--- src/rtl/nonrd_pkg.sv ---
// Shared types and constants for the nonRD host adapter and its helpers.
package nonrd_pkg;

    localparam int DIVIDEND_W = 16;
    localparam int DIVISOR_W  = 8;
    localparam int BUS_W      = 9;

    // Sequencer states: operand load takes three cycles, result read takes two.
    typedef enum logic [2:0] {
        IDLE = 3'd0,
        LD_A = 3'd1,
        LD_Q = 3'd2,
        LD_M = 3'd3,
        WAIT = 3'd4,
        RD_Q = 3'd5,
        RESP = 3'd6
    } state_e;

    // Response status codes as seen on rsp_err.
    typedef enum logic [1:0] {
        ERR_OK   = 2'b00,
        ERR_DIV0 = 2'b01,
        ERR_OVF  = 2'b10,
        ERR_TMO  = 2'b11
    } err_e;

    // The quotient fits in DIVISOR_W bits only when the upper dividend half
    // is strictly below the divisor.
    function automatic logic quot_overflows(
        input logic [DIVIDEND_W-1:0] dividend,
        input logic [DIVISOR_W-1:0]  divisor
    );
        return dividend[DIVIDEND_W-1:DIVISOR_W] >= divisor;
    endfunction

endpackage

--- src/rtl/nonrd_host_adapter_if.sv ---
// Request/response channels plus the divider-facing operand/result bus.
interface nonrd_host_adapter_if;
    import nonrd_pkg::*;

    // Request channel
    logic                  req_valid;
    logic                  req_ready;
    logic [DIVIDEND_W-1:0] req_dividend;
    logic [DIVISOR_W-1:0]  req_divisor;

    // Divider side
    logic                  bgn;
    logic [BUS_W-1:0]      inbus;
    logic                  done;
    logic [BUS_W-1:0]      outbus;

    // Response channel
    logic                  rsp_valid;
    logic                  rsp_ready;
    logic [DIVISOR_W-1:0]  rsp_quot;
    logic [DIVISOR_W-1:0]  rsp_rem;
    logic [1:0]            rsp_err;

    // Adapter view
    modport slave (
        input  req_valid, req_dividend, req_divisor, done, outbus, rsp_ready,
        output req_ready, bgn, inbus, rsp_valid, rsp_quot, rsp_rem, rsp_err
    );

    // Host/divider environment view
    modport master (
        output req_valid, req_dividend, req_divisor, done, outbus, rsp_ready,
        input  req_ready, bgn, inbus, rsp_valid, rsp_quot, rsp_rem, rsp_err
    );

endinterface

--- src/rtl/nonrd_wait_timer.sv ---
// Watchdog counter for the WAIT state: cleared before the wait begins,
// counts while enabled and saturates at TIMEOUT-1, where expired is raised.
module nonrd_wait_timer #(
    parameter int TIMEOUT = 64
) (
    input  logic clk,
    input  logic rst_b,
    input  logic clr,
    input  logic en,
    output logic expired
);

    localparam int              CNT_W = $clog2(TIMEOUT);
    localparam logic [CNT_W-1:0] LAST = CNT_W'(TIMEOUT - 1);

    logic [CNT_W-1:0] cnt_q;
    logic [CNT_W-1:0] cnt_d;

    assign expired = (cnt_q == LAST);

    // Next count: clear wins, otherwise step while enabled and not saturated.
    always_comb begin
        // NOTE: default assignment first so no path leaves cnt_d unassigned (no latch).
        cnt_d = cnt_q;
        if (clr) begin
            cnt_d = '0;
        end else if (en && !expired) begin
            cnt_d = cnt_q + 1'b1;
        end
    end

    // Count register with synchronous reset.
    always_ff @(posedge clk) begin
        // NOTE: non-blocking assignments for flops so all state updates see pre-edge values.
        if (rst_b) begin
            cnt_q <= '0;
        end else begin
            cnt_q <= cnt_d;
        end
    end

endmodule

--- src/rtl/nonrd_host_adapter.sv ---
// Host-side sequencer for the nonRD divider: screens requests, drives the
// three-cycle operand load, collects remainder/quotient and returns a
// response. Every output is a flop, so nothing on the request or response
// handshake reaches an output combinationally.
module nonrd_host_adapter
    import nonrd_pkg::*;
#(
    parameter int TIMEOUT = 64
) (
    input logic                 clk,
    input logic                 rst_b,
    nonrd_host_adapter_if.slave bus
);

    // FSM state and registered outputs
    state_e                state_q,       state_d;
    logic                  req_ready_q,   req_ready_d;
    logic                  bgn_q,         bgn_d;
    logic [BUS_W-1:0]      inbus_q,       inbus_d;
    logic                  rsp_valid_q,   rsp_valid_d;
    logic [DIVISOR_W-1:0]  rsp_quot_q,    rsp_quot_d;
    logic [DIVISOR_W-1:0]  rsp_rem_q,     rsp_rem_d;
    err_e                  rsp_err_q,     rsp_err_d;

    // Operands kept for the later load cycles; the upper dividend byte goes
    // out straight from the request in the accept cycle.
    logic [DIVISOR_W-1:0]  dividend_lo_q, dividend_lo_d;
    logic [DIVISOR_W-1:0]  divisor_q,     divisor_d;

    // Watchdog handshake
    logic                  timer_clr;
    logic                  timer_en;
    logic                  timer_expired;

    // outbus[8] carries nothing the adapter needs.
    logic                  outbus_unused;
    assign outbus_unused = bus.outbus[BUS_W-1];

    assign timer_clr = (state_q == LD_M);
    assign timer_en  = (state_q == WAIT);

    nonrd_wait_timer #(
        .TIMEOUT (TIMEOUT)
    ) u_wait_timer (
        .clk     (clk),
        .rst_b   (rst_b),
        .clr     (timer_clr),
        .en      (timer_en),
        .expired (timer_expired)
    );

    // Next state and next output values; outputs are computed for the state
    // being entered so they are valid for that whole cycle.
    always_comb begin
        state_d       = state_q;
        req_ready_d   = 1'b0;
        bgn_d         = 1'b0;
        inbus_d       = '0;
        rsp_valid_d   = rsp_valid_q;
        rsp_quot_d    = rsp_quot_q;
        rsp_rem_d     = rsp_rem_q;
        rsp_err_d     = rsp_err_q;
        dividend_lo_d = dividend_lo_q;
        divisor_d     = divisor_q;

        unique case (state_q)
            IDLE: begin
                req_ready_d = 1'b1;
                if (bus.req_valid) begin
                    req_ready_d   = 1'b0;
                    dividend_lo_d = bus.req_dividend[DIVISOR_W-1:0];
                    divisor_d     = bus.req_divisor;
                    rsp_quot_d    = '0;
                    rsp_rem_d     = '0;
                    if (bus.req_divisor == '0) begin
                        state_d     = RESP;
                        rsp_err_d   = ERR_DIV0;
                        rsp_valid_d = 1'b1;
                    end else if (quot_overflows(bus.req_dividend, bus.req_divisor)) begin
                        state_d     = RESP;
                        rsp_err_d   = ERR_OVF;
                        rsp_valid_d = 1'b1;
                    end else begin
                        state_d   = LD_A;
                        rsp_err_d = ERR_OK;
                        bgn_d     = 1'b1;
                        inbus_d   = {1'b0, bus.req_dividend[DIVIDEND_W-1:DIVISOR_W]};
                    end
                end
            end

            LD_A: begin
                state_d = LD_Q;
                inbus_d = {1'b0, dividend_lo_q};
            end

            LD_Q: begin
                state_d = LD_M;
                inbus_d = {1'b0, divisor_q};
            end

            LD_M: begin
                state_d = WAIT;
            end

            WAIT: begin
                // A done in the last allowed cycle still wins over the watchdog.
                if (bus.done) begin
                    state_d   = RD_Q;
                    rsp_rem_d = bus.outbus[DIVISOR_W-1:0];
                end else if (timer_expired) begin
                    state_d     = RESP;
                    rsp_err_d   = ERR_TMO;
                    rsp_quot_d  = '0;
                    rsp_rem_d   = '0;
                    rsp_valid_d = 1'b1;
                end
            end

            RD_Q: begin
                state_d     = RESP;
                rsp_quot_d  = bus.outbus[DIVISOR_W-1:0];
                rsp_err_d   = ERR_OK;
                rsp_valid_d = 1'b1;
            end

            RESP: begin
                if (bus.rsp_ready) begin
                    state_d     = IDLE;
                    rsp_valid_d = 1'b0;
                    req_ready_d = 1'b1;
                end
            end

            default: begin
                state_d     = IDLE;
                req_ready_d = 1'b1;
                rsp_valid_d = 1'b0;
            end
        endcase
    end

    // State and output registers with synchronous active-high reset.
    always_ff @(posedge clk) begin
        // NOTE: every flop here is small control/data state, so all of it is reset.
        if (rst_b) begin
            state_q       <= IDLE;
            req_ready_q   <= 1'b1;
            bgn_q         <= 1'b0;
            inbus_q       <= '0;
            rsp_valid_q   <= 1'b0;
            rsp_quot_q    <= '0;
            rsp_rem_q     <= '0;
            rsp_err_q     <= ERR_OK;
            dividend_lo_q <= '0;
            divisor_q     <= '0;
        end else begin
            state_q       <= state_d;
            req_ready_q   <= req_ready_d;
            bgn_q         <= bgn_d;
            inbus_q       <= inbus_d;
            rsp_valid_q   <= rsp_valid_d;
            rsp_quot_q    <= rsp_quot_d;
            rsp_rem_q     <= rsp_rem_d;
            rsp_err_q     <= rsp_err_d;
            dividend_lo_q <= dividend_lo_d;
            divisor_q     <= divisor_d;
        end
    end

    assign bus.req_ready = req_ready_q;
    assign bus.bgn       = bgn_q;
    assign bus.inbus     = inbus_q;
    assign bus.rsp_valid = rsp_valid_q;
    assign bus.rsp_quot  = rsp_quot_q;
    assign bus.rsp_rem   = rsp_rem_q;
    assign bus.rsp_err   = rsp_err_q;

endmodule

--- src/flat_wrapper.sv ---
// flat-port wrapper written by rule: the top's interface ports become plain ports
module nonrd_host_adapter_flat import nonrd_pkg::*;
#(
    parameter int TIMEOUT = 64
)
  (clk, rst_b, bus_req_valid, bus_req_dividend, bus_req_divisor, bus_done, bus_outbus, bus_rsp_ready, bus_req_ready, bus_bgn, bus_inbus, bus_rsp_valid, bus_rsp_quot, bus_rsp_rem, bus_rsp_err);
  nonrd_host_adapter_if bus_i ();
  input logic clk;
  input logic rst_b;
  input wire logic [$bits(bus_i.req_valid)-1:0] bus_req_valid;
  input wire logic [$bits(bus_i.req_dividend)-1:0] bus_req_dividend;
  input wire logic [$bits(bus_i.req_divisor)-1:0] bus_req_divisor;
  input wire logic [$bits(bus_i.done)-1:0] bus_done;
  input wire logic [$bits(bus_i.outbus)-1:0] bus_outbus;
  input wire logic [$bits(bus_i.rsp_ready)-1:0] bus_rsp_ready;
  output wire logic [$bits(bus_i.req_ready)-1:0] bus_req_ready;
  output wire logic [$bits(bus_i.bgn)-1:0] bus_bgn;
  output wire logic [$bits(bus_i.inbus)-1:0] bus_inbus;
  output wire logic [$bits(bus_i.rsp_valid)-1:0] bus_rsp_valid;
  output wire logic [$bits(bus_i.rsp_quot)-1:0] bus_rsp_quot;
  output wire logic [$bits(bus_i.rsp_rem)-1:0] bus_rsp_rem;
  output wire logic [$bits(bus_i.rsp_err)-1:0] bus_rsp_err;
  assign bus_i.req_valid = bus_req_valid;
  assign bus_i.req_dividend = bus_req_dividend;
  assign bus_i.req_divisor = bus_req_divisor;
  assign bus_i.done = bus_done;
  assign bus_i.outbus = bus_outbus;
  assign bus_i.rsp_ready = bus_rsp_ready;
  assign bus_req_ready = bus_i.req_ready;
  assign bus_bgn = bus_i.bgn;
  assign bus_inbus = bus_i.inbus;
  assign bus_rsp_valid = bus_i.rsp_valid;
  assign bus_rsp_quot = bus_i.rsp_quot;
  assign bus_rsp_rem = bus_i.rsp_rem;
  assign bus_rsp_err = bus_i.rsp_err;
  nonrd_host_adapter #(.TIMEOUT(TIMEOUT)) u_core (.clk(clk), .rst_b(rst_b), .bus(bus_i));
endmodule
--- config.mk ---
export PLATFORM = asap7
export DESIGN_NAME = nonrd_host_adapter_flat
export DESIGN_NICKNAME = d
export VERILOG_FILES = /design/src/rtl/nonrd_pkg.sv /design/src/rtl/nonrd_host_adapter_if.sv /design/src/rtl/nonrd_wait_timer.sv /design/src/rtl/nonrd_host_adapter.sv /design/src/flat_wrapper.sv
export SDC_FILE = /design/constraint.sdc
export NUM_CORES = 1
export LEC_CHECK = 0
export ABC_AREA = 1
export BUFFER_PORTS_ARGS = -buffer_cell BUFx2_ASAP7_75t_R
export CORE_MARGIN = 1
export CORE_UTILIZATION = 35
export CORNER = WC
export CTS_CLUSTER_SIZE = 10
export DETAILED_ROUTE_END_ITERATION = 7
export PLACE_DENSITY = 0.62
export SYNTH_ARGS = -nofsm -noshare
export SYNTH_HDL_FRONTEND = slang
export SYNTH_HIERARCHICAL = 1
export SYNTH_MINIMUM_KEEP_SIZE = 0
export SYNTH_SLANG_ARGS = --single-unit
--- constraint.sdc ---
# times in ps, capacitances in fF
create_clock -name clk -period 465 [get_ports clk]
set_input_delay 23.25 -clock clk [delete_from_list [all_inputs] [get_ports clk]]
set_output_delay 23.25 -clock clk [all_outputs]
set_load 1 [all_outputs]
After elaboration in Yosys (flattened, before gate mapping)
Cells that the tools add are included.

storage, ports and cells
  bits in registers = 55
  bits in latches = 0
  RAM bits = 0
  bits in read-only memories = 0
  bits of input ports = 38
  output and inout port bits = 30
  word-level logic and storage cells = 78
  memories kept = 0

operators by class
  add/subtract/negate cells = 1
  $mul = 0
  div/mod/pow operators = 0
  order comparisons = 1
  equality and inequality tests = 13
  shift operators = 0
  multiplexer cells = 34
  bitwise gates (word level) = 3
  reductions and logical operators = 15

operator list
  cell                                                  number
  two-way mux 8 bit                                     5
  one-hot mux 9 bit (3 select lines)                    1
  one-hot mux 8 bit (3 select lines)                    1
  one-hot mux 3 bit (7 select lines)                    1
  two-way mux 3 bit                                     6
  two-way mux 9 bit                                     2
  one-hot mux 8 bit (2 select lines)                    1
  two-way mux 2 bit                                     5
  equality test 3 bit (second input constant)           3
  two-way mux 1 bit                                     9
  >= comparator 8 bit                                   1
  zero test 8 bit                                       1
  adder 6 x 1 -> 6 bit (second input constant)          1
  equality test 3 x 2 -> 1 bit (second input constant)  2
  equality test 6 bit (second input constant)           1
  != test 2 bit (second input constant)                 3
  one-hot mux 2 bit (3 select lines)                    1
  AND reduction 3 bit                                   2
  AND reduction 6 bit                                   1
  one-hot mux 1 bit (5 select lines)                    1
  OR reduction 5 bit                                    1
  AND reduction 4 bit                                   1
  OR reduction 4 bit                                    1
  equality test 3 x 1 -> 1 bit (second input constant)  1
  other kinds (13)                                      15

Longest topological paths before layout
Gate-level depths: netlist (run 1).

  depth after elaboration = 5
  depth in mapped cells = 9
  depth with buffers taken out = 9

Hierarchy
The synthesis (run 1) kept the hierarchy.

modules (own cells, without submodules)
  module              times used  cells each  area an instance (um2)  sequential area each (um2)
  nonrd_host_adapter  1           321         39.147                  13.997
  nonrd_wait_timer    1           43          5.511                   1.750

Least setup slack after synthesis (run 1)
OpenSTA, ideal clock, no wires.

  kind = reg-to-reg
  from = reg u_core.state_q[2]
  to = reg u_core.rsp_quot_q[0], in the netlist u_core/bus.rsp_quot[0]
  setup time = 28.4 ps
  data arrival time = 371.1 ps
  data required time = 436.6 ps
  path slack = 65.6 ps
  stages on the path, launching flop included = 10
  path through = DFFHQNx1 INVx4 AND3x4 BUFx12f INVx3 AOI21x1 NOR3x2 BUFx12f NOR2x2 OA21x2

on the way
  word-level cells in the longest chain between the ends = 3

RTL lines
  item                                                      RTL line                   source
  start, declared                                           nonrd_host_adapter.sv:16   state_e state_q, state_d;
  start signal, assigned                                    nonrd_host_adapter.sv:158  state_q <= state_d;
  equality test 3 bit *                                     --
  named net u_core.timer_en                                 nonrd_host_adapter.sv:32   logic timer_en;
  != test 2 x 1 -> 1 bit (no line) (tied with other cells)  --
  AND reduction 4 bit (no line)                             --
  end signal, assigned                                      nonrd_host_adapter.sv:163  rsp_quot_q <= rsp_quot_d;
  end, declared                                             nonrd_host_adapter.sv:21   logic [DIVISOR_W-1:0] rsp_quot_q, rsp_quot_d;

The timed path passes the listed nets; every way through them passes the cells marked *.
A chain may end at the register's enable or synchronous reset.

Worst setup path in the final report (run 1)
  from = reg u_core.u_wait_timer.cnt_q[0]
  to = reg u_core.rsp_quot_q[2], in the netlist u_core/bus.rsp_quot[2]

on the way
  word-level cells in the longest chain between the ends = 3

RTL lines
  item                              RTL line                  source
  start, declared                   nonrd_wait_timer.sv:16    logic [CNT_W-1:0] cnt_q;
  start signal, assigned            nonrd_wait_timer.sv:38    cnt_q <= cnt_d;
  equality test 6 bit               nonrd_wait_timer.sv:19    assign expired = (cnt_q == LAST);
  named net u_core.timer_expired    nonrd_host_adapter.sv:33  logic timer_expired;
  != test 2 x 1 -> 1 bit (no line)  --
  AND reduction 4 bit (no line)     --

The timed path passes the listed nets, and every way through them passes these cells.

==> results of run 1 <==
-- metal layers --
layer  share of wire  track usage  vias up  wire [um]
M3              0.45       0.1167      120        386
M5             0.021      0.01391        0         18
M7                 0            0        -          0
M4             0.074      0.02417       27         63
M6                 0            0        0          0
M1                 -            -     1329          -
M2              0.45       0.1439     1673        381
-- synth_stat cells (all sizes together) --
library cell,instances,share of area
AOI21,35,0.091
OAI22,1,0.0033
NOR3,3,0.014
AND2,19,0.039
AOI22,4,0.013
NAND2,49,0.097
AO21,21,0.041
AND3,10,0.025
OA22,8,0.026
OA21,11,0.025
OR2,1,0.0020
OR3,3,0.0059
AO31,1,0.0052
AOI211,2,0.0078
AND4,2,0.0046
NAND3,1,0.0036
BUF,25,0.056
OAI21,11,0.029
NOR2,29,0.071
OA211,8,0.021
DFFHQN,54,0.35
INV,65,0.067
TIELO,1,0.00098
-- critical path: stages (launching register included) --
cell      delay, ps
DFFHQNx1        111
NOR2x2           46
NAND2x2          39
NOR2x2           32
AOI21x1          41
NOR3x2           46
BUFx6f           50
NOR2x2           16
OA21x2           32
-- kinds of logic after synthesis --
kind of cell,count (synthesis),share of synthesized area
simple gates,117,0.2615
compound gates,102,0.2628
buf+inv,90,0.1221
flops,54,0.3526
other cells,1,0.0009794
-- layout make-up --
type | count | area [um^2] | share of cell area
repair buffers | 110 | 8.179 | 0.1528
clock inverters | 2 | 0.1458 | 0.002724
multi-input cells | 219 | 23.42 | 0.4375
inverters | 65 | 2.974 | 0.05557
tie cells | 1 | 0.04374 | 0.0008172
flip-flops and latches | 54 | 15.75 | 0.2942
clock buffers | 6 | 0.6269 | 0.01171
well taps | 82 | 2.391 | 0.04467
-- final timing paths --
kind / startpoint / endpoint / slack [ps] / cells past startpoint
min: bus_req_divisor[0] / u_core/divisor_q[0] / 4 / 4
max reg2reg: u_core/u_wait_timer/cnt_q[0] / u_core/bus.rsp_quot[2] / 29 / 8
max: u_core/u_wait_timer/cnt_q[0] / u_core/bus.rsp_quot[2] / 29 / 8
min reg2reg: u_core/bus.rsp_valid / u_core/bus.rsp_valid / 79 / 1
-- layout by cell type (no fill, tap or decap) --
cell type and n:
NOR3x2 1, NAND3x1 1, AND3x1 8, OAI21x1 11, OR2x2 1, INVx2 1
AOI21x1 35, AO31x2 1, NOR3x1 2, NAND2x1 48, NAND2x2 1, BUFx6f 2
AND2x2 18, AOI211x1 2, NOR2x1 18, AND3x4 2, OR3x1 3, INVx3 3
AND4x1 2, OA211x2 8, BUFx4 5, OA22x2 8, AND2x4 1, BUFx3 1
OAI22x1 1, NOR2x2 11, AOI22x1 4, INVx1 61, DFFHQNx1 54, AO21x1 21
OA21x2 11, BUFx4f 1, BUFx2 107, INVx4 2, TIELOx1 1
-- sequential cells by signal, indices dropped and copies added (netlist names) --
signal / flops
u_core/divisor_q: 8
u_core/dividend_lo_q: 8
u_core/u_wait_timer/cnt_q: 6
u_core/bus.inbus: 8
u_core/bus.rsp_err: 2
u_core/bus.rsp_valid: 1
u_core/bus.req_ready: 1
u_core/bus.rsp_rem: 8
u_core/bus.rsp_quot: 8
u_core/bus.bgn: 1
u_core/state_q: 3
-- metrics by stage --
stage	util	setup slack (ps)
6_report	0.4305	29.47
3_3_place_gp	0.4031	37.48
5_1_grt	0.4305	7.482
2_1_floorplan	-	65.57
3_5_place_dp	0.4031	27.93
4_1_cts	0.4299	24.10
-- power by group through the flow --
stage | registers (W) | clock network (W) | logic (W)
after global routing | 0.000163 | 0.0000597 | 0.000230
after floorplan | 0.000165 | 0 | 0.000205
after global placement | 0.000167 | 0 | 0.000214
after CTS | 0.000162 | 0.0000559 | 0.000220
after detailed placement | 0.000167 | 0 | 0.000215
final | 0.000162 | 0.0000552 | 0.000218
-- what timing repair did --
action | in CTS | in global routing
gates resized for setup | 0 | 0
endpoints found under the hold margin | 35 | 1
hold buffers | 35 | 1
==> out/summary.txt, run 1 <==
HP Class -> in -> reg
Post-layout min period -> 435.5 ps
Drt wl/cell -> 1.577 um
Setup crit start kind -> register
IO Port Bufs -> 65
Post-Syn Area -> 44.66 um^2
Post-synthesis register bit count -> 54
Sequential share of the synthesized area -> 0.3526
VDD IR max -> 3.454 mV
Final Non-Filler Cells -> 539
GRT Total Usage -> 0.06088
Post-route cell area -> 53.52 um^2
CP arrival -> 504 ps
Endpoint type of the worst setup path -> register
Final setup viols -> 0
Largest net degree at the start of global routing -> 20
Critical path data required time -> 533 ps
Crit Path Class -> reg -> reg
Power share of the combinational group -> 0.501
Core area -> 124.3 um^2
Unrepaired setup endpoints after global routing -> no
Clk buf depth -> 2
Number of global-route vias before repair -> 3079
Pre-Repair DR Iteration Count -> 2
Status -> finished clean
DP Cell Count -> 495
Postcts setup bufs -> 0
Area after DPL -> 50.13 um^2
Residual DRC -> 0
Clock Tree Root -> BUFx4
HPWL after DPL -> 656.7 um
Worst-Skew Late Latency -> 87 ps
Layout Nets -> 494
Die width -> 13.30 um
Gpl congestion -> 0.5308
Antenna Violating Nets Remaining -> 0
Synth unique cells -> 35
DRT Wirelength -> 850 um
Clock transition at path regs -> 45 ps
First-pass GRT wire length -> 1426 um
Syn. warnings -> 34
Sw power -> 0.0001765 W
Fin crit share -> 0.9366
Starting Density -> 0.3592
Ports -> 68
GRT overflow -> 0
# rows -> 41
Setup TNS Final -> 0 ps
Slew headroom -> 0.4746
Share of layout cells above drive strength 1 -> 0.4048
Mean area per synthesized cell -> 0.1227 um^2
Crit-path max FO -> 8
Worst Skew -> 5.901 ps
Die ar. -> 176.8 um^2
Final hold slack -> 3.846 ps
Final Max Slew Viols -> 0
Static leakage -> 638.1 nW
Final Hold Vio Count -> 0
Max Clk Rate -> 2.296 GHz
Reg power frac -> 0.372
Pwr/cell area -> 8123 mW/mm^2
Die Y -> 13.30 um
Clock power frac -> 0.127
H-tree levels -> 2
Ant. Diodes -> 0
Synth Net Count -> 402
Fillers -> 611
Area Overhead vs Synth -> 19.85%
Slew of the pin with the lowest slew margin -> 168.1 ps
Via/cell ratio -> 5.842
Syn Inst Count -> 364
Sw Share -> 0.4060
Detailed Route Iter0 Violations -> 81
Total CTS buffers -> 5
Max-cap viol count -> 0
DR vias -> 3149
CTS tree -> done
Num Clock Sinks -> 54
Power Total -> 0.0004348 W
Internal power -> 0.0002576 W
Note: power is estimated with default switching activity, not from simulation.
==> inputs of run 2 (changes only) <==
Settings changed: PLACE_DENSITY 0.62 to 0.63, SYNTH_HIERARCHICAL 1 to default, SYNTH_MINIMUM_KEEP_SIZE 0 to default.
==> run 2 against run 1 <==
Die area is 5.0% lower. Non-clock buffer count is 15 lower. Largest power group unchanged. Fmax is 1.8% higher. Clock power is 10% lower. Combinational power is 19% lower. Flip-flop and latch count stayed put. Power is 9.2% lower. Largest cell class unchanged.
==> out/summary.txt, run 2 <==
Number of global-route vias before repair -> 2912 (-5.4%)
Slew headroom -> 0.5078 (+0.03318)
Setup crit start kind -> register
Critical path data required time -> 527 ps (-6 ps)
Hold Path Stages -> 4 (unchanged)
First-pass GRT wire length -> 1310 um (-8.1%)
Post-Syn Area -> 42.05 um^2 (-5.8%)
Clock Tree Root -> BUFx4
Slew of the pin with the lowest slew margin -> 157.5 ps (-10.62 ps)
Footprint of the multi-input gates -> 21.37 um^2 (-8.7%)
Max-cap viol count -> 0 (unchanged)
CP arrival -> 490 ps (-14 ps)
Setup TNS Final -> 0 ps (unchanged)
HPWL after DPL -> 614.6 um (-6.4%)
Mean area per synthesized cell -> 0.1191 um^2 (-2.9%)
Final Max Slew Viols -> 0 (unchanged)
Yosys top cell area share -> 0.3745 (+0.02188)
DR vias -> 3083 (-2.1%)
Die width -> 12.96 um (-2.5%)
Fin crit share -> 0.9199 (-0.01677)
IO Port Bufs -> 65 (unchanged)
Sequential share of the synthesized area -> 0.3745 (+0.02188)
Most common cell after layout, fill and taps aside -> BUFx2
Synth top cells by count -> 59 x INVx1, 54 x DFFHQNx1, 41 x NAND2x1
Syn. warnings -> 1 (-97%)
# rows -> 40 (-2.4%)
Largest net degree at the start of global routing -> 30 (+50%)
Cell taking the most area after synthesis -> DFFHQNx1
Die Y -> 12.96 um (-2.5%)
Postcts setup bufs -> 0 (unchanged)
Post-layout min period -> 427.7 ps (-7.796 ps)
Area Overhead vs Synth -> 18.69%
Antenna Violating Nets Remaining -> 0 (unchanged)
GRT overflow -> 0 (unchanged)
Die ar. -> 168.0 um^2 (-5.0%)
Largest cells by area after synthesis -> DFFHQNx1 37%, NAND2x1 8.5%, AOI21x1 7.2%
M4 Usage GRT -> 0.02058 (-0.003587)
Most frequent cell after synthesis -> INVx1
Fillers -> 617 (+0.98%)
Clock transition at path regs -> 40 ps (-4 ps)
Final setup viols -> 0 (unchanged)
GRT Total Usage -> 0.06028 (-0.0005975)
Layout Nets -> 469 (-5.1%)
Starting Density -> 0.3569 (-0.002240)
Drt wl/cell -> 1.587 um (+0.64%)
Highest-count cells in the layout ignoring fill and taps -> 96 x BUFx2, 59 x INVx1, 54 x DFFHQNx1
Ports -> 68 (unchanged)
DRT Wirelength -> 811 um (-4.6%)
Status -> finished clean
Pwr/cell area -> 7910 mW/mm^2 (-2.6%)
Endpoint type of the worst setup path -> register
Share of layout cells above drive strength 1 -> 0.3852 (-0.01966)
Cells on worst reg2reg path -> 7 (-1)
HP Class -> in -> reg
Num Clock Sinks -> 54 (unchanged)
Synth Net Count -> 391 (-2.7%)
Final Hold Vio Count -> 0 (unchanged)
Grt M2 use -> 0.1348 (-0.009048)
Total CTS buffers -> 5 (unchanged)
H-tree levels -> 2 (unchanged)
Crit Path Class -> reg -> reg
Max Clk Rate -> 2.338 GHz (+1.8%)
Fraction of registers with async set/reset -> 0 (unchanged)
Via/cell ratio -> 6.033 (+3.3%)
Crit-path max FO -> 12 (+4)
Gpl congestion -> 0.5677 (+7.0%)
Residual DRC -> 0 (unchanged)
VDD IR max -> 2.900 mV (-16%)
Worst-Skew Late Latency -> 85 ps (-2 ps)
Register Area -> 15.75 um^2 (unchanged)
Static leakage -> 600.2 nW (-5.9%)
CTS tree -> done
Pre-Repair DR Iteration Count -> 4 (+2)
Post-CTS sizing -> 0 (unchanged)
Primary FF master, synth -> DFFHQNx1
Detailed Route Iter0 Violations -> 32 (-60%)
Post-synthesis register bit count -> 54 (unchanged)
Ant. Diodes -> 0 (unchanged)
Final Non-Filler Cells -> 511 (-5.2%)
M3 Usage GRT -> 0.1141 (-0.002630)
Synth unique cells -> 29 (-17%)
Worst Skew -> 5.405 ps (-0.4961 ps)
GR peak layer -> M2
DP Cell Count -> 480 (-3.0%)
Syn Inst Count -> 353 (-3.0%)
Clk buf depth -> 2 (unchanged)
Core area -> 117.8 um^2 (-5.3%)
Unrepaired setup endpoints after global routing -> no
## run 2: cell types whose count changed in the layout (fill, tap and decap cells not counted), moves of 3 or more
cell | before | now
AND2x2 | 18 | 13
AND3x1 | 8 | 24
AOI21x1 | 35 | 26
BUFx2 | 107 | 96
NAND2x1 | 48 | 41
NOR2x1 | 18 | 21
NOR2x2 | 11 | 2
OA21x2 | 11 | 26
OAI21x1 | 11 | 5
## run 2: path summary, 6_finish.rpt
kind	start	endpoint	slack, ps
worst max-delay path	u_core.state_q[0]	u_core.bus.rsp_err[0]	37
worst min-delay path	bus_req_dividend[13]	u_core.bus.inbus[5]	2
worst max register to register	u_core.state_q[0]	u_core.bus.rsp_err[0]	37
worst min register to register	u_core.divisor_q[1]	u_core.divisor_q[1]	78
## run 2: area by class of cell
type / count / share of cell area
Sequential cell: 54 / 0.3155
Multi-Input combinational cell: 212 / 0.4283
Clock buffer: 7 / 0.01315
Timing Repair Buffer: 95 / 0.1391
Tap cell: 80 / 0.04674
Inverter: 62 / 0.05638
Tie cell: 1 / 0.0008764
## run 2: timing repair
| item | 4_1_cts | 5_1_grt |
|---|---|---|
| hold buffers | 23 | 1 |
| endpoints found under the setup margin | 0 | 0 |
| hold endpoints to repair | 32 | 1 |
## run 2: power by group
part | internal (W) | switching (W)
registers | 0.000151 | 0.0000172
clock network | 0.0000186 | 0.0000310
logic | 0.0000740 | 0.000103
total | 0.000244 | 0.000151
## run 2: critical path, stage by stage (launching register included)
cell and delay [ps]:
DFFHQNx1 119, NAND2x2 56, NOR2x2 37, AND2x2 46
AOI211x1 21, BUFx2 69, NOR2x1 33, AOI211x1 24
## run 2: metal layers
layer | share of wire | routed length, um
M7 | 0 | 0
M6 | 0 | 0
M5 | 0.059 | 48
M4 | 0.088 | 71
M3 | 0.44 | 357
M2 | 0.41 | 333
## run 2: kinds of logic (layout without fill, tap and decap cells)
| group | count (synthesis) | in the layout | synth area share |
|---|---|---|---|
| AND/OR/NAND/NOR | 115 | 115 | 0.2510 |
| AO/OA/AOI/OAI | 97 | 97 | 0.2573 |
| buffers and inverters | 86 | 164 | 0.1162 |
| flip-flops | 54 | 54 | 0.3745 |
| other | 1 | 1 | 0.001040 |
## run 2: through the flow
| step | power (W) | utilization | instance area [um^2] | worst slack (ps) | hold WS (ps) |
|---|---|---|---|---|---|
| 6_report | 0.0003948 | 0.4236 | 49.91 | 37.27 | 2.059 |
| 3_3_place_gp | 0.0003472 | 0.4032 | 47.50 | 48.30 | 77.01 |
| 5_1_grt | 0.0004120 | 0.4236 | 49.91 | 10.67 | 0.6635 |
| 4_1_cts | 0.0003974 | 0.4230 | 49.83 | 38.26 | 0.6344 |
| 3_5_place_dp | 0.0003481 | 0.4032 | 47.50 | 44.55 | 76.47 |
| 2_1_floorplan | 0.0003309 | - | 42.05 | 69.48 | 41.19 |
==> inputs of run 3 (changes only) <==
Settings changed: HOLD_SLACK_MARGIN from default to 8.0, RECOVER_POWER from default to 25.
==> run 3 against run 2 <==
Sequential share of layout area is 0.85 points lower. Largest power group unchanged. Power increased by 0.57%. Critical path type unchanged. Highest routed layer unchanged. Setup slack improved by 0.073 ps.
==> out/summary.txt, run 3 (same netlist as run 2, synthesis figures left out) <==
Ant. Diodes -> 0 (unchanged)
Number of global-route vias before repair -> 2969 (+2.0%)
Pre-Repair DR Iteration Count -> 3 (-1)
Pwr/cell area -> 7741 mW/mm^2 (-2.1%)
Num Clock Sinks -> 54 (unchanged)
Final Util -> 0.4354 (+0.01176)
Highest-count cells in the layout ignoring fill and taps -> 115 x BUFx2, 59 x INVx1, 54 x DFFHQNx1
Top delay family on crit path -> simple AND/OR/NAND/NOR gates
Clk buf depth -> 2 (unchanged)
Max Clk Rate -> 2.338 GHz (about the same)
DR vias -> 3154 (+2.3%)
CTS tree -> done
Post-CTS sizing -> 0 (unchanged)
Core area -> 117.8 um^2 (unchanged)
Share of layout cells above drive strength 1 -> 0.4111 (+0.02596)
Drt wl/cell -> 1.566 um (-1.3%)
IO Port Bufs -> 65 (unchanged)
Layout Nets -> 488 (+4.1%)
Crit path max-delay cell type -> DFFHQNx1
Slowest Stage Delay on Critical Path -> 119 ps (about the same)
Setup TNS Final -> 0 ps (unchanged)
Starting Density -> 0.3569 (unchanged)
Most common cell after layout, fill and taps aside -> BUFx2
Post-layout min period -> 427.7 ps (-0.07310 ps)
Largest net degree at the start of global routing -> 30 (unchanged)
Die width -> 12.96 um (unchanged)
Grt M2 use -> 0.1374 (+0.002622)
Status -> finished clean
Detailed Route Iter0 Violations -> 42 (+31%)
Crit-path max FO -> 12 (unchanged)
Unrepaired setup endpoints after global routing -> no
HPWL after DPL -> 614.6 um (unchanged)
GR peak layer -> M2
Routed length on M4 -> 65 um (-8.5%)
Final Hold Vio Count -> 0 (unchanged)
Die ar. -> 168.0 um^2 (unchanged)
Most frequent CP cell -> AOI211x1
Crit path buf inv count -> 1 (unchanged)
HP Class -> in -> reg
H-tree levels -> 2 (unchanged)
GRT Total Usage -> 0.06095 (+0.0006716)
Setup crit start kind -> register
Worst-Skew Late Latency -> 84 ps (about the same)
Static leakage -> 618.1 nW (+3.0%)
M3 Usage GRT -> 0.1142 (+0.0001834)
GRT overflow -> 0 (unchanged)
M3 wire len -> 370 um (+3.6%)
Max-cap viol count -> 0 (unchanged)
Clock transition at path regs -> 41 ps (about the same)
Final setup viols -> 0 (unchanged)
CP arrival -> 490 ps (about the same)
Fin crit share -> 0.9197 (about the same)
Clock Tree Root -> BUFx4
# rows -> 40 (unchanged)
DRT Wirelength -> 830 um (+2.3%)
Endpoint type of the worst setup path -> register
Die Y -> 12.96 um (unchanged)
M4 Usage GRT -> 0.02010 (-0.0004786)
Area Overhead vs Synth -> 21.98%
Gpl congestion -> 0.5677 (unchanged)
Slew headroom -> 0.5024 (-0.005388)
First-pass GRT wire length -> 1328 um (+1.4%)
Ports -> 68 (unchanged)
Residual DRC -> 0 (unchanged)
M2 Wirelength -> 344 um (+3.3%)
Worst Skew -> 5.348 ps (-0.05721 ps)
Power Total -> 0.0003970 W (+0.57%)
Total CTS buffers -> 5 (unchanged)
Crit Path Class -> reg -> reg
Antenna Violating Nets Remaining -> 0 (unchanged)
Via/cell ratio -> 5.951 (-1.4%)
VDD IR max -> 2.885 mV (-0.51%)
Final Max Slew Viols -> 0 (unchanged)
Critical-path cell list -> NAND2x2, NOR2x2, AND2x2, AOI211x1, BUFx2, NOR2x1, AOI211x1
Slew of the pin with the lowest slew margin -> 159.2 ps (+1.724 ps)
Critical path data required time -> 527 ps (about the same)
==> run 3: changes by cell type in the layout (fill, tap and decap cells not counted) <==
| cell | before | now |
|---|---|---|
| BUFx2 | 96 | 115 |
==> run 3: path summary, 6_finish.rpt <==
path	start	end	slack (ps)	cells past startpoint
hold reg to reg	u_core.divisor_q[1]	u_core.divisor_q[1]	77	1
setup / recovery	u_core.state_q[0]	u_core.bus.rsp_err[0]	37	7
hold / removal	bus_done	u_core.bus.rsp_rem[3]	15	3
setup reg to reg	u_core.state_q[0]	u_core.bus.rsp_err[0]	37	7
==> run 3: cell type report <==
class                      count  area [um^2]
inverter                      62        2.814
tap                           80        2.333
fill                         609        66.51
multi-input combinational    212        21.37
timing repair buffer         114        8.325
clock buffer                   7       0.6561
sequential                    54        15.75
tie                            1      0.04374
==> run 3: tightest hold or removal path: cells and delay by family <==
kind,cells,cell delay [ps]
buffers and inverters,1,37
AO/OA/AOI/OAI,1,34
AND/OR/NAND/NOR,1,30
==> run 3: what timing repair did <==
action | in CTS | in global routing
hold buffers | 35 | 8
setup buffers | 0 | 0
hold endpoints to repair | 43 | 8
==> run 3: report_power, final <==
group          internal (W)  switching, W  total [W]
Clock             0.0000186     0.0000309  0.0000495
Combinational     0.0000756      0.000103   0.000179
Sequential         0.000151     0.0000171   0.000168
Total              0.000245      0.000151   0.000397
==> run 3: stage by stage <==
stage,cells,hold WS (ps),setup slack (ps),cell area (um^2)
final,530,15.42,37.34,51.29
after global routing,530,12.70,11.97,51.29
after CTS,522,8.481,38.55,50.71
after detailed placement,480,76.47,44.55,47.50
after global placement,480,77.01,48.30,47.50
after floorplan,353,41.19,69.48,42.05
==> run 3: layer usage <==
layer / vias up / share of wire
M2: 1634 / 0.41
M6: 0 / 0
M7: - / 0
M3: 156 / 0.45
M5: 0 / 0.061
M1: 1318 / -
M4: 46 / 0.078
